<file path="config.mk">
export PLATFORM = asap7
export DESIGN_NAME = ckey_led_toggle
export DESIGN_NICKNAME = d
export VERILOG_FILES = /design/src/rtl/ckey_led_toggle.sv
export SDC_FILE = /design/constraint.sdc
export NUM_CORES = 1
export LEC_CHECK = 0
export BUFFER_PORTS_ARGS = -buffer_cell BUFx4_ASAP7_75t_R
export CAP_MARGIN = 5
export CORE_MARGIN = 1.5
export CORE_UTILIZATION = 40
export CORNER = TC
export DETAILED_ROUTE_END_ITERATION = 10
export PLACE_DENSITY = 0.59
export SLEW_MARGIN = 20
export SYNTH_ARGS = -nofsm -noshare
export SYNTH_HDL_FRONTEND = slang
export SYNTH_SLANG_ARGS = --single-unit
</file>
<file path="constraint.sdc">
# times in ps, capacitances in fF
create_clock -name clk -period 680 [get_ports clk]
set_input_delay 34 -clock clk [delete_from_list [all_inputs] [get_ports clk]]
set_output_delay 34 -clock clk [all_outputs]
set_load 2 [all_outputs]
</file>
<file path="src/rtl/ckey_led_toggle.sv">
// ckey_led_toggle: debounced key-to-LED controller.
// Each raw key pin is synchronised (two flops), debounced with a per-key
// stability counter, and turned into a debounced level plus a one-cycle
// press pulse. Every accepted press updates a latched LED state.
// Optional feature macro: CKEY_RADIO_EN
//   defined   -> radio-button mode (one lit LED at most, lowest index wins)
//   undefined -> independent per-key toggle
module ckey_led_toggle #(
    parameter int N_KEYS          = 4,
    parameter int DEBOUNCE_CYCLES = 1000000,
    parameter int CNT_W           = 20,
    parameter bit KEY_ACTIVE_LOW  = 1'b1,
    parameter bit LED_ACTIVE_LOW  = 1'b1
) (
    input  logic              clk,
    input  logic              rst,
    input  logic [N_KEYS:1]   ckey,
    output logic [1:N_KEYS]   led,
    output logic [N_KEYS:1]   key_level,
    output logic [N_KEYS:1]   key_press
);

    // Pin level that means "not pressed"; synchronisers start here.
    localparam logic [N_KEYS:1] KEY_RELEASED = {N_KEYS{KEY_ACTIVE_LOW}};
    // LED pin level that means "off".
    localparam logic [1:N_KEYS] LED_OFF      = {N_KEYS{LED_ACTIVE_LOW}};
    // Terminal count: the level is accepted on the cycle this value is seen.
    localparam logic [CNT_W-1:0] CNT_LAST    = CNT_W'(DEBOUNCE_CYCLES - 1);
    localparam logic [CNT_W-1:0] CNT_ONE     = CNT_W'(1);

    logic [N_KEYS:1]  s1_q;
    logic [N_KEYS:1]  s2_q;
    logic [N_KEYS:1]  p_s;
    logic [CNT_W-1:0] cnt_q [N_KEYS:1];
    logic [CNT_W-1:0] cnt_d [N_KEYS:1];
    logic [N_KEYS:1]  level_q;
    logic [N_KEYS:1]  level_d;
    logic [N_KEYS:1]  press_q;
    logic [N_KEYS:1]  press_d;
    logic [N_KEYS:1]  st_q;
    logic [N_KEYS:1]  st_d;
    logic [1:N_KEYS]  led_q;

    // Sampled pressed level: 1 = pressed, independent of pin polarity.
    assign p_s = s2_q ^ {N_KEYS{KEY_ACTIVE_LOW}};

    // Two-flop synchroniser for the asynchronous key pins.
    always_ff @(posedge clk or posedge rst) begin
        if (rst) begin
            s1_q <= KEY_RELEASED;
            s2_q <= KEY_RELEASED;
        end else begin
            s1_q <= ckey;
            s2_q <= s1_q;
        end
    end

    // Debounce next state: count consecutive cycles that disagree with the
    // accepted level; accept on the terminal count, restart on any agreement.
    always_comb begin
        level_d = level_q;
        press_d = '0;
        for (int i = 1; i <= N_KEYS; i++) begin
            cnt_d[i] = cnt_q[i];
            if (p_s[i] == level_q[i]) begin
                cnt_d[i] = '0;
            end else if (cnt_q[i] == CNT_LAST) begin
                level_d[i] = p_s[i];
                press_d[i] = p_s[i];
                cnt_d[i]   = '0;
            end else begin
                cnt_d[i] = cnt_q[i] + CNT_ONE;
            end
        end
    end

    // LED state next value, driven by the press pulses of this cycle.
    always_comb begin
        st_d = st_q;
`ifdef CKEY_RADIO_EN
        begin : radio_select
            logic found;
            found = 1'b0;
            for (int i = 1; i <= N_KEYS; i++) begin
                if (press_d[i] && !found) begin
                    found = 1'b1;
                    if (st_q[i]) begin
                        st_d = '0;
                    end else begin
                        st_d    = '0;
                        st_d[i] = 1'b1;
                    end
                end else begin
                    found = found;
                end
            end
        end
`else
        st_d = st_q ^ press_d;
`endif
    end

    // Debounce, press pulse, LED state and LED pin registers.
    always_ff @(posedge clk or posedge rst) begin
        if (rst) begin
            for (int i = 1; i <= N_KEYS; i++) begin
                cnt_q[i] <= '0;
            end
            level_q <= '0;
            press_q <= '0;
            st_q    <= '0;
            led_q   <= LED_OFF;
        end else begin
            for (int i = 1; i <= N_KEYS; i++) begin
                cnt_q[i] <= cnt_d[i];
                led_q[i] <= st_d[i] ^ LED_ACTIVE_LOW;
            end
            level_q <= level_d;
            press_q <= press_d;
            st_q    <= st_d;
        end
    end

    assign key_level = level_q;
    assign key_press = press_q;
    assign led       = led_q;

endmodule

</file>
**After elaboration in Yosys (flattened, before gate mapping)**

Index checks and enable logic that the tools add are counted.

- Add/subtract/negate cells: 4
- Equal/unequal tests: 8
- Mux-type cells: 16
- Bitwise gates (word level): 10
- Reduce and logical (&&, ||, !) cells: 4

Operator list:

| cell | number |
|---|---|
| $mux W20 | 8 |
| $add A20 B1 Y20 const B | 4 |
| $eq A20 B20 Y1 const B | 4 |
| $mux W1 | 8 |
| $not A1 Y1 | 8 |
| $reduce_and A2 Y1 | 4 |
| $eq A1 B1 Y1 | 4 |
| $not A4 Y4 | 1 |
| $xor A4 B4 Y4 | 1 |

- Flip-flop bits (word level): 104

**Longest topological paths before layout**

Gate-level depths: netlist (run 1).

- Depth after elaboration: 5
- Mapped depth: 7
- Mapped depth without buffers: 4

**Worst setup path after synthesis (run 1)**

No wires, ideal clock.

- Path kind: reg-to-reg
- Start: register cnt_q[40] (netlist name)
- End: register st_q[3] (netlist name)
- Setup time: 18.9 ps
- Arrival time: 285.2 ps
- Required time: 661.1 ps
- Slack: 375.9 ps
- Stages on the path, launching flop included: 6
- Path buffers: 1
- Period minus slack after synthesis: 304.1 ps
- Path through: DFFASRHQNx1 -> OR5x1 -> BUFx6f -> OR3x1 -> OR5x1 -> XOR2x2

- Longest elaborated chain between the ends: 4

RTL lines:

| element | line | text |
|---|---|---|
| from (decl) | 34 | `logic [CNT_W-1:0] cnt_q [N_KEYS:1];` |
| from (signal, indexed assignment) | 115 | `cnt_q[i] <= cnt_d[i];` |
| $eq A20 B20 Y1 | 67 | `end else if (cnt_q[i] == CNT_LAST) begin` |
| $mux W1 | 67 |  |
| $mux W1 | 65 | `if (p_s[i] == level_q[i]) begin` |
| $xor A4 B4 Y4 | 99 | `st_d = st_q ^ press_d;` |
| named net st_d (one bit) | 41 | `logic [N_KEYS:1] st_d;` |
| to (signal assigned) | 120 | `st_q <= st_d;` |
| to (decl) | 40 | `logic [N_KEYS:1] st_q;` |

The timed path passes the listed nets, and every way through them passes these cells.
A chain may end at the register's enable or synchronous reset.

**Worst setup path in the final report (run 1)**

Ends and elaborated chain as after synthesis.

==> results of run 1 <==
-- flip-flops by register name (all words and copies together), names as in the netlist --
| name | cells |
|---|---|
| s1_q | 4 |
| key_level | 4 |
| cnt_q | 80 |
| st_q | 4 |
| led | 4 |
| s2_q | 4 |
| key_press | 4 |
-- repair_timing --
item,in CTS,in global routing
endpoints found under the hold margin,5,2
setup buffers,0,0
setup endpoints to repair,0,0
hold buffers,11,2
gates resized for setup,0,0
-- layout make-up --
cell class,instances,area share
tie cells,104,0.0531
well taps,100,0.0340
clock inverters,5,0.00578
flip-flops and latches,104,0.460
repair buffers,32,0.0333
clock buffers,11,0.0136
inverters,37,0.0192
multi-input cells,308,0.381
-- synthesized netlist by cell type, drive strengths merged --
cell	number	share of area
AND2	14	0.016
XOR2	13	0.028
INV	37	0.021
NAND3	2	0.0042
BUF	22	0.023
AOI21	3	0.0046
OA21	3	0.0041
NAND2	36	0.042
OR4	23	0.031
NOR2	3	0.0035
OAI21	32	0.049
TIEHI	1	0.00058
XNOR2	10	0.021
AND5	7	0.011
AO21	2	0.0023
AND3	46	0.053
OR5	14	0.022
AO31	3	0.0093
AND4	12	0.016
OA31	3	0.0087
OA211	15	0.023
NOR3	6	0.013
OR2	17	0.020
OR3	44	0.051
DFFASRHQN	104	0.52
-- path summary, 6_finish.rpt --
check	from	endpoint	slack (ps)	cells after the start
setup / recovery	cnt_q[40]	st_q[3]	353	4
min in group clk	ckey[2]	s1_q[2]	19	4
setup reg to reg	cnt_q[40]	st_q[3]	353	4
hold / removal	rst	key_press[1]	11	3
hold reg to reg	s1_q[2]	s2_q[2]	45	1
max in group asynchronous	rst	led[3]	521	4
-- per-layer routing --
metal	wire, um	share of wire	up-vias	global-route usage
M1	-	-	1815	-
M7	0	0	-	0
M5	23	0.019	0	0.0116
M4	72	0.059	28	0.0197
M3	624	0.51	189	0.110
M2	502	0.41	2747	0.123
M6	0	0	0	0
-- per-stage QoR --
stage          worst slack (ps)  hold slack, ps  cells   util
6_report                    353            11.0    701  0.463
5_1_grt                     345            10.8    701  0.463
4_1_cts                     351           0.434    699  0.462
3_5_place_dp                357            46.6    672  0.449
3_3_place_gp                364            46.6    672  0.449
2_1_floorplan               231            23.6    575      -
-- logic make-up (layout without fill, tap and decap cells) --
logic type / count (synthesis) / after routing
compound gates: 61 / 61
flops: 104 / 104
xor+xnor: 23 / 23
other cells: 1 / 104
buf+inv: 59 / 85
simple gates: 224 / 224
-- placed cells by master, fill, tap and decap left out --
cell / netlist / routed
OA21x2: 3 / 3
NOR3x1: 6 / 6
OR4x1: 23 / 23
OR5x1: 14 / 14
AOI21x1: 3 / 3
BUFx3: 3 / 2
BUFx2: 18 / 14
XNOR2x2: 9 / 9
TIEHIx1: 1 / 104
XOR2x2: 13 / 13
NOR2x1: 3 / 3
INVx4: 0 / 1
AO31x2: 3 / 3
INVx3: 0 / 2
NAND2x1: 36 / 36
DFFASRHQNx1: 104 / 104
AND2x2: 14 / 14
BUFx8: 0 / 1
XNOR2x1: 1 / 1
OR2x2: 17 / 17
OR3x1: 44 / 44
NAND3x1: 2 / 2
INVx6: 0 / 2
OA31x2: 3 / 3
AND4x1: 12 / 12
INVx5: 0 / 1
AND3x1: 46 / 46
BUFx4: 0 / 26
OAI21x1: 32 / 32
INVx1: 37 / 36
AND5x1: 7 / 7
OA211x2: 15 / 15
AO21x1: 2 / 2
-- power groups by stage --
| stage | Combinational (W) | Sequential, W | Clock, W |
|---|---|---|---|
| floorplan | 0.0000141 | 0.000114 | 0 |
| global placement | 0.0000163 | 0.000114 | 0 |
| detailed placement | 0.0000163 | 0.000114 | 0 |
| CTS | 0.0000174 | 0.000110 | 0.000100 |
| global route | 0.0000189 | 0.000111 | 0.000106 |
| finish | 0.0000176 | 0.000110 | 0.0000974 |
-- worst max-delay path, cell delays in order (launching register included) --
cell and delay [ps]:
DFFASRHQNx1 80, OR5x1 77, OR3x1 51, OR5x1 62, XOR2x2 40
==> run_results.csv, run 1 <==
group,metric,value,unit
floorplanning,core-area,185,um^2
grt,grt_usage,0.0542,
pwr,intPower,0.000148,W
sta,finalHoldViolations,0,
yosys,synth_seq_cells,104,
placement,port_buffers,17,
yosys,ys_seq_area_frac,0.522,
sta,fin_skew,5.22,ps
hold_path,hold_path.class,"in2async",
grt,overflow,0,
yosys,synth-xor-area-share,0.0491,
cts,cts_max_level,3,
sta,drv_slew,0,
critical_path,cp-start-kind,"flop",
cts,insertion_delay,68,ps
sta,setup_viol,0,
cts,numCtsBuffers,9,
yosys,synthSimpleGateAreaFrac,0.282,
floorplanning,dieArea,280,um^2
route,via_per_inst,6.82,
route,via_count,4779,
pwr,p_comb_frac,0.078,
floorplanning,die_y,16.7,um
cts,cts_tree,"done",
floorplanning,io_pins,18,
route,drc,0,
route,drt_wl_total,1220,um
cells_and_area,stdcell_area,85.7,um^2
yosys,synth_comb_area_leader,"simple AND/OR/NAND/NOR gates",
floorplanning,row_count,50,
placement,hpwlAfterDp,843,um
cells_and_area,diodes,0,
route,drt_iter0_markers,112,
sta,relSlewSlack,0.514,
cells_and_area,multi_input_area,32.7,um^2
cts,cts.sinks,104,
yosys,synth.avg_cell_area,0.160,um^2
cts,clk_path_buf_depth,2,
pwr,power_leakage,55.5,nW
floorplanning,die_w,16.7,um
yosys,synth_compound_area_frac,0.102,
placement,routabilityCongestion,0.537,
sta,rsz0062_at_grt,"false",
yosys,netlist_instances,472,
cells_and_area,fill_cells,904,
route,wl_per_cell,1.74,um
sta,min_period,327,ps
pwr,ir_drop,1.11,mV
pwr,net-switching-power,0.0000771,W
grt,grt_pass1_wl,2050,um
placement,place_area,83.1,um^2
route,ant_nets,0,
route,first_pass_iters,3,
pwr,pwr-share-clk,0.432,
grt,grt_max_degree,46,
cells_and_area,drive_above_1_share,0.210,
critical_path,arrival,378,ps
critical_path,cp_data_required_time,731,ps
pwr,p_per_area,2630,mW/mm^2
cells_and_area,seq_area,39.4,um^2
sta,period_share,0.481,
critical_path,critical_path.max_fanout,11,
sta,fin_setup_tns,0,ps
yosys,yosys_warnings,1,
critical_path,crit_type,"reg2reg",
pwr,power,0.000225,W
status,outcome,"complete, no violations",
cells_and_area,layout.nets,602,
cts,clkTransAtPathRegs,30,ps
yosys,synthAdderAreaFrac,0,
cts,cts_root_buffer,"BUFx4",
sta,fmax,3060,MHz
critical_path,crit_path_end_kind,"flop",
pwr,switching_share,0.342,
cells_and_area,syn_to_final_growth,13.6,%
run,drv_cap,0,
yosys,ys_types,28,
floorplanning,start_util,0.408,
pwr,power_frac_seq,0.490,
yosys,syn_area,75.5,um^2
grt,grt_pass1_vias,4418,
sta,tightestPinTransition,155,ps
(Power assumes the default switching activity.)
==> run 2: changes to the inputs <==
--- a/config.mk
+++ b/config.mk
@@ -11,7 +11,7 @@
 export CORE_UTILIZATION = 40
 export CORNER = TC
 export DETAILED_ROUTE_END_ITERATION = 10
-export PLACE_DENSITY = 0.59
+export PLACE_DENSITY = 0.61
 export SLEW_MARGIN = 20
 export SYNTH_ARGS = -nofsm -noshare
 export SYNTH_HDL_FRONTEND = slang
==> constraint.sdc (replaced) <==
# times in ps, capacitances in fF
create_clock -name clk -period 290 [get_ports clk]
set_input_delay 14.5 -clock clk [delete_from_list [all_inputs] [get_ports clk]]
set_output_delay 14.5 -clock clk [all_outputs]
set_load 2 [all_outputs]
==> run 2 against run 1 <==
Cell area up 6.2%; register-to-register slack worse by 350 ps; clock skew grew 0.87 ps; hold slack worse by 0.53 ps; critical path depth rose by 1; clock-buffer cell count is 3 higher; routed wire length is 2.3% higher; non-clock buffer count is 55 higher; global-route usage is 0.14 points higher; worst setup slack got worse by 350 ps; total power increased to 2.5 times the previous value; flip-flop and latch count unchanged.
==> run_results.csv, run 2 (synthesized netlist as in run 1, its figures left out) <==
group,metric,value,unit
route,drt_wl_total,1250,um
cells_and_area,drive_above_1_share,0.279,
cells_and_area,largest_reg_flops,80,
cells_and_area,seq_area,39.4,um^2
grt,grt_max_degree,30,
critical_path,crit_path_end_kind,"flop",
pwr,p_comb_frac,0.093,
cells_and_area,largest-register,"cnt_q",
pwr,p_per_area,6220,mW/mm^2
sta,period_share,0.977,
placement,dp.cells,719,
floorplanning,row_count,50,
cts,clk_path_buf_depth,2,
sta,tightestPinTransition,83.4,ps
route,wl_per_cell,1.65,um
placement,port_buffers,17,
sta,finalHoldViolations,0,
cells_and_area,fill_cells,934,
cells_and_area,syn_to_final_growth,20.6,%
pwr,intPower,0.000391,W
sta,drv_slew,0,
floorplanning,dieArea,280,um^2
grt,grt_pass1_wl,2110,um
cts,cts.sinks,104,
sta,min_period,283,ps
status,outcome,"complete, no violations",
pwr,switching_share,0.309,
placement,routabilityCongestion,0.527,
pwr,power_leakage,66.3,nW
cells_and_area,fin_cells,756,
run,drv_cap,0,
route,ant_nets,0,
cells_and_area,multi_input_area,32.7,um^2
placement,hpwlAfterDp,887,um
sta,relSlewSlack,0.739,
grt,grt_usage,0.0556,
cells_and_area,layout_common_cells,"DFFASRHQNx1, TIEHIx1, AND3x1, BUFx3, OR3x1",
floorplanning,start_util,0.408,
critical_path,crit_type,"reg2reg",
sta,fmax,3530,MHz
cts,cts_tree,"done",
route,drt_iter0_markers,98,
floorplanning,io_pins,18,
pwr,power,0.000566,W
hold_path,hold_path.class,"in2async",
grt,grt_pass1_vias,4611,
route,via_count,4973,
cts,numCtsBuffers,9,
pwr,power_frac_seq,0.452,
route,via_per_inst,6.58,
sta,rsz0062_at_grt,"true",
route,m3_length,641,um
route,wl_m2,506,um
cts,insertion_delay,69,ps
cts,clkTransAtPathRegs,28,ps
floorplanning,die_w,16.7,um
pwr,ir_drop,2.31,mV
route,first_pass_iters,4,
pwr,net-switching-power,0.000175,W
floorplanning,core-area,185,um^2
route,wl_m4,80,um
critical_path,arrival,337,ps
pwr,pwr-share-clk,0.455,
sta,setup_viol,0,
critical_path,cp-start-kind,"flop",
sta,fin_skew,6.09,ps
floorplanning,die_y,16.7,um
route,drc,0,
grt,overflow,0,
critical_path,cp_data_required_time,344,ps
cells_and_area,diodes,0,
cts,cts_root_buffer,"BUFx4",
cells_and_area,layout.nets,657,
cts,cts_max_level,3,
critical_path,critical_path.max_fanout,8,
## run 2: critical path, stage by stage (launching register included)
cell and delay (ps):
DFFASRHQNx1 65, OR5x2 72, BUFx3 27, OR4x1 47, XOR2x2 39, AND2x2 19
## run 2: cell type report
type	instances	share of cell area
clock inverter	2	0.00224
tap	100	0.0320
sequential	104	0.433
inverter	37	0.0181
clock buffer	14	0.0195
tie	104	0.0500
timing repair buffer	87	0.0857
multi-input combinational	308	0.359
## run 2: power groups by stage
| stage | combinational (W) | clock [W] | sequential (W) |
|---|---|---|---|
| after CTS | 0.0000526 | 0.000264 | 0.000256 |
| after global routing | 0.0000564 | 0.000277 | 0.000256 |
| after detailed placement | 0.0000481 | 0 | 0.000265 |
| after floorplan | 0.0000330 | 0 | 0.000267 |
| after global placement | 0.0000477 | 0 | 0.000265 |
| final | 0.0000528 | 0.000258 | 0.000256 |
## run 2: what timing repair did
action,4_1_cts,5_1_grt
endpoints found under the hold margin,26,0
hold buffers,20,0
gates resized for setup,0,2
setup buffers,0,1
setup endpoints to repair,0,7
## run 2: per-layer routing
layer | vias to the layer above | share of wire | global-route usage
M3 | 185 | 0.51 | 0.112
M5 | 0 | 0.017 | 0.0126
M6 | 0 | 0 | 0
M1 | 1924 | - | -
M7 | - | 0 | 0
M2 | 2843 | 0.40 | 0.128
M4 | 21 | 0.064 | 0.0188
## run 2: per-stage QoR
stage          setup slack [ps]  utilization  hold WS, ps  instance area [um^2]  TNS (ps)
2_1_floorplan             -8.37            -         4.12                  80.1     -9.96
3_3_place_gp               6.91        0.472         27.1                  87.5         0
3_5_place_dp               3.82        0.472         27.1                  87.5         0
4_1_cts                   0.262        0.491         6.84                  90.9         0
5_1_grt                   -1.60        0.492         5.35                  91.0     -1.60
6_report                   6.73        0.492         10.4                  91.0         0
## run 2: worst paths after layout
| path | from | to | slack (ps) | depth (start not counted) |
|---|---|---|---|---|
| max | cnt_q[40] | cnt_q[50] | 7 | 5 |
| min | rst | cnt_q[45] | 10 | 5 |
| max reg2reg | cnt_q[40] | cnt_q[50] | 7 | 5 |
| min reg2reg | s1_q[3] | s2_q[3] | 45 | 1 |
| max in group asynchronous | rst | cnt_q[38] | 179 | 7 |
| min in group clk | ckey[3] | s1_q[3] | 17 | 5 |
==> run 3: changes to the inputs <==
--- a/config.mk
+++ b/config.mk
@@ -10,6 +10,7 @@
 export CORE_MARGIN = 1.5
 export CORE_UTILIZATION = 40
 export CORNER = TC
+export CTS_BUF_LIST = BUFx8_ASAP7_75t_R BUFx16f_ASAP7_75t_R
 export DETAILED_ROUTE_END_ITERATION = 10
 export PLACE_DENSITY = 0.61
 export SLEW_MARGIN = 20
==> run 3 against run 2 <==
Clock skew shrank 1.9 ps; combinational power shrank 3%; sequential share of layout area grew 0.13 points; highest routed layer unchanged; largest cell class unchanged.
==> run_results.csv, run 3 (synthesized netlist as in run 1, its figures left out) <==
group,metric,value,unit
critical_path,critical_path.max_fanout,8,
placement,dp.cells,719,
floorplanning,io_pins,18,
route,wl_per_cell,1.65,um
cells_and_area,largest-register,"cnt_q",
route,via_count,4966,
cells_and_area,diodes,0,
critical_path,crit_type,"reg2reg",
cts,insertion_delay,57,ps
cells_and_area,final_util,0.490,
critical_path,arrival,332,ps
cells_and_area,largest_reg_flops,80,
floorplanning,start_util,0.408,
placement,port_buffers,17,
cts,cts.sinks,104,
floorplanning,die_y,16.7,um
cts,cts_tree,"done",
cells_and_area,syn_to_final_growth,20.2,%
route,first_pass_iters,4,
grt,grt_max_degree,30,
pwr,ir_drop,3.19,mV
sta,finalHoldViolations,0,
route,via_per_inst,6.62,
route,ant_nets,0,
placement,place_area,87.5,um^2
cells_and_area,stdcell_area,90.8,um^2
cts,cts_max_level,3,
sta,rsz0062_at_grt,"true",
critical_path,cpMostUsedCell,"OR5x1",
sta,fin_skew,4.23,ps
grt,use_m4,0.0198,
cells_and_area,fin_cells,750,
placement,pre_cts_ws,3.82,ps
grt,grt_pass1_vias,4562,
sta,tightestPinTransition,81.9,ps
grt,grt_usage,0.0549,
critical_path,crit_buf_inv,0,
sta,relSlewSlack,0.744,
pwr,p_per_area,6360,mW/mm^2
cells_and_area,drive_above_1_share,0.269,
critical_path,cp-start-kind,"flop",
sta,postLayoutSetupSlackWorst,7.59,ps
cells_and_area,layout.nets,651,
cts,clk_path_buf_depth,2,
grt,grt-busiest-layer,"M2",
sta,fmax,3540,MHz
status,outcome,"complete, no violations",
sta,min_period,282,ps
grt,overflow,0,
route,drt_iter0_markers,111,
cts,clkTransAtPathRegs,20,ps
floorplanning,dieArea,280,um^2
critical_path,crit_family,"simple AND/OR/NAND/NOR gates",
cts,numCtsBuffers,9,
critical_path,cp_slowest_cell,"OR5x1",
grt,m2_usage,0.126,
sta,fin_setup_tns,0,ps
pwr,power_leakage,66.1,nW
cts,cts_root_buffer,"BUFx8",
sta,drv_slew,0,
cells_and_area,layout_common_cells,"DFFASRHQNx1, TIEHIx1, AND3x1, BUFx3, OR3x1",
floorplanning,row_count,50,
run,drv_cap,0,
critical_path,slowest_delay,77,ps
critical_path,crit_path_end_kind,"flop",
grt,grt_pass1_wl,2090,um
critical_path,worstPathCellList,"OR5x1, OR5x1, OR3x1, AO21x1",
sta,period_share,0.974,
placement,routabilityCongestion,0.527,
placement,hpwlAfterDp,887,um
hold_path,hold_path.class,"in2async",
critical_path,cp_data_required_time,340,ps
floorplanning,die_w,16.7,um
route,drt_wl_total,1240,um
floorplanning,core-area,185,um^2
route,drc,0,
sta,setup_viol,0,
cells_and_area,fill_cells,947,
grt,grt_use_m3,0.111,
[run 3: cell count changes in the layout (fill, tap and decap cells not counted)]
cell,change
BUFx4,-9
BUFx8,+9
BUFx2,-7
BUFx10,-3
INVx2,+3
INVx1,+1
OR5x1,+1
OR5x2,-1
[run 3: worst paths after layout]
path	start	endpoint	slack [ps]	cells past startpoint
max	cnt_q[24]	cnt_q[35]	8	4
min	rst	key_press[3]	14	4
max reg2reg	cnt_q[24]	cnt_q[35]	8	4
min reg2reg	s1_q[3]	s2_q[3]	46	1
max in group asynchronous	rst	cnt_q[38]	162	6
min in group clk	ckey[3]	s1_q[3]	15	4
[run 3: power by group]
group          switching (W)  internal (W)  leakage [nW]
Combinational      0.0000318     0.0000196          47.9
Clock               0.000143      0.000125          2.82
Sequential        0.00000375      0.000254          15.3
[run 3: timing repair]
| item | CTS | global route |
|---|---|---|
| gates resized for setup | 0 | 1 |
| hold endpoints to repair | 26 | 0 |
| endpoints found under the setup margin | 0 | 3 |
| setup buffers | 0 | 1 |
| hold buffers | 14 | 0 |
[run 3: metrics by stage]
stage                     power [W]  hold slack [ps]
after CTS                  0.000584             13.6
final                      0.000577             14.3
after global placement     0.000312             27.1
after detailed placement   0.000313             27.1
after floorplan            0.000300             4.12
after global routing       0.000600             11.5
[run 3: layer usage]
layer | wire, um | share of wire
M2 | 509 | 0.41
M3 | 632 | 0.51
M4 | 81 | 0.065
M5 | 18 | 0.015
M6 | 0 | 0
M7 | 0 | 0
[run 3: area by class of cell]
| class | count | area, um^2 | area share |
|---|---|---|---|
| Clock buffer | 10 | 1.75 | 0.0193 |
| Clock inverter | 6 | 0.423 | 0.00466 |
| Inverter | 37 | 1.65 | 0.0182 |
| Multi-Input combinational cell | 308 | 32.7 | 0.360 |
| Sequential cell | 104 | 39.4 | 0.434 |
| Tap cell | 100 | 2.92 | 0.0321 |
| Tie cell | 104 | 4.55 | 0.0501 |
| Timing Repair Buffer | 81 | 7.36 | 0.0811 |
[run 3: worst reg2reg max path, stage delays in order, from the launching register on]
cell and delay [ps]:
DFFASRHQNx1 66, OR5x1 77, OR5x1 70, OR3x1 39, AO21x1 24
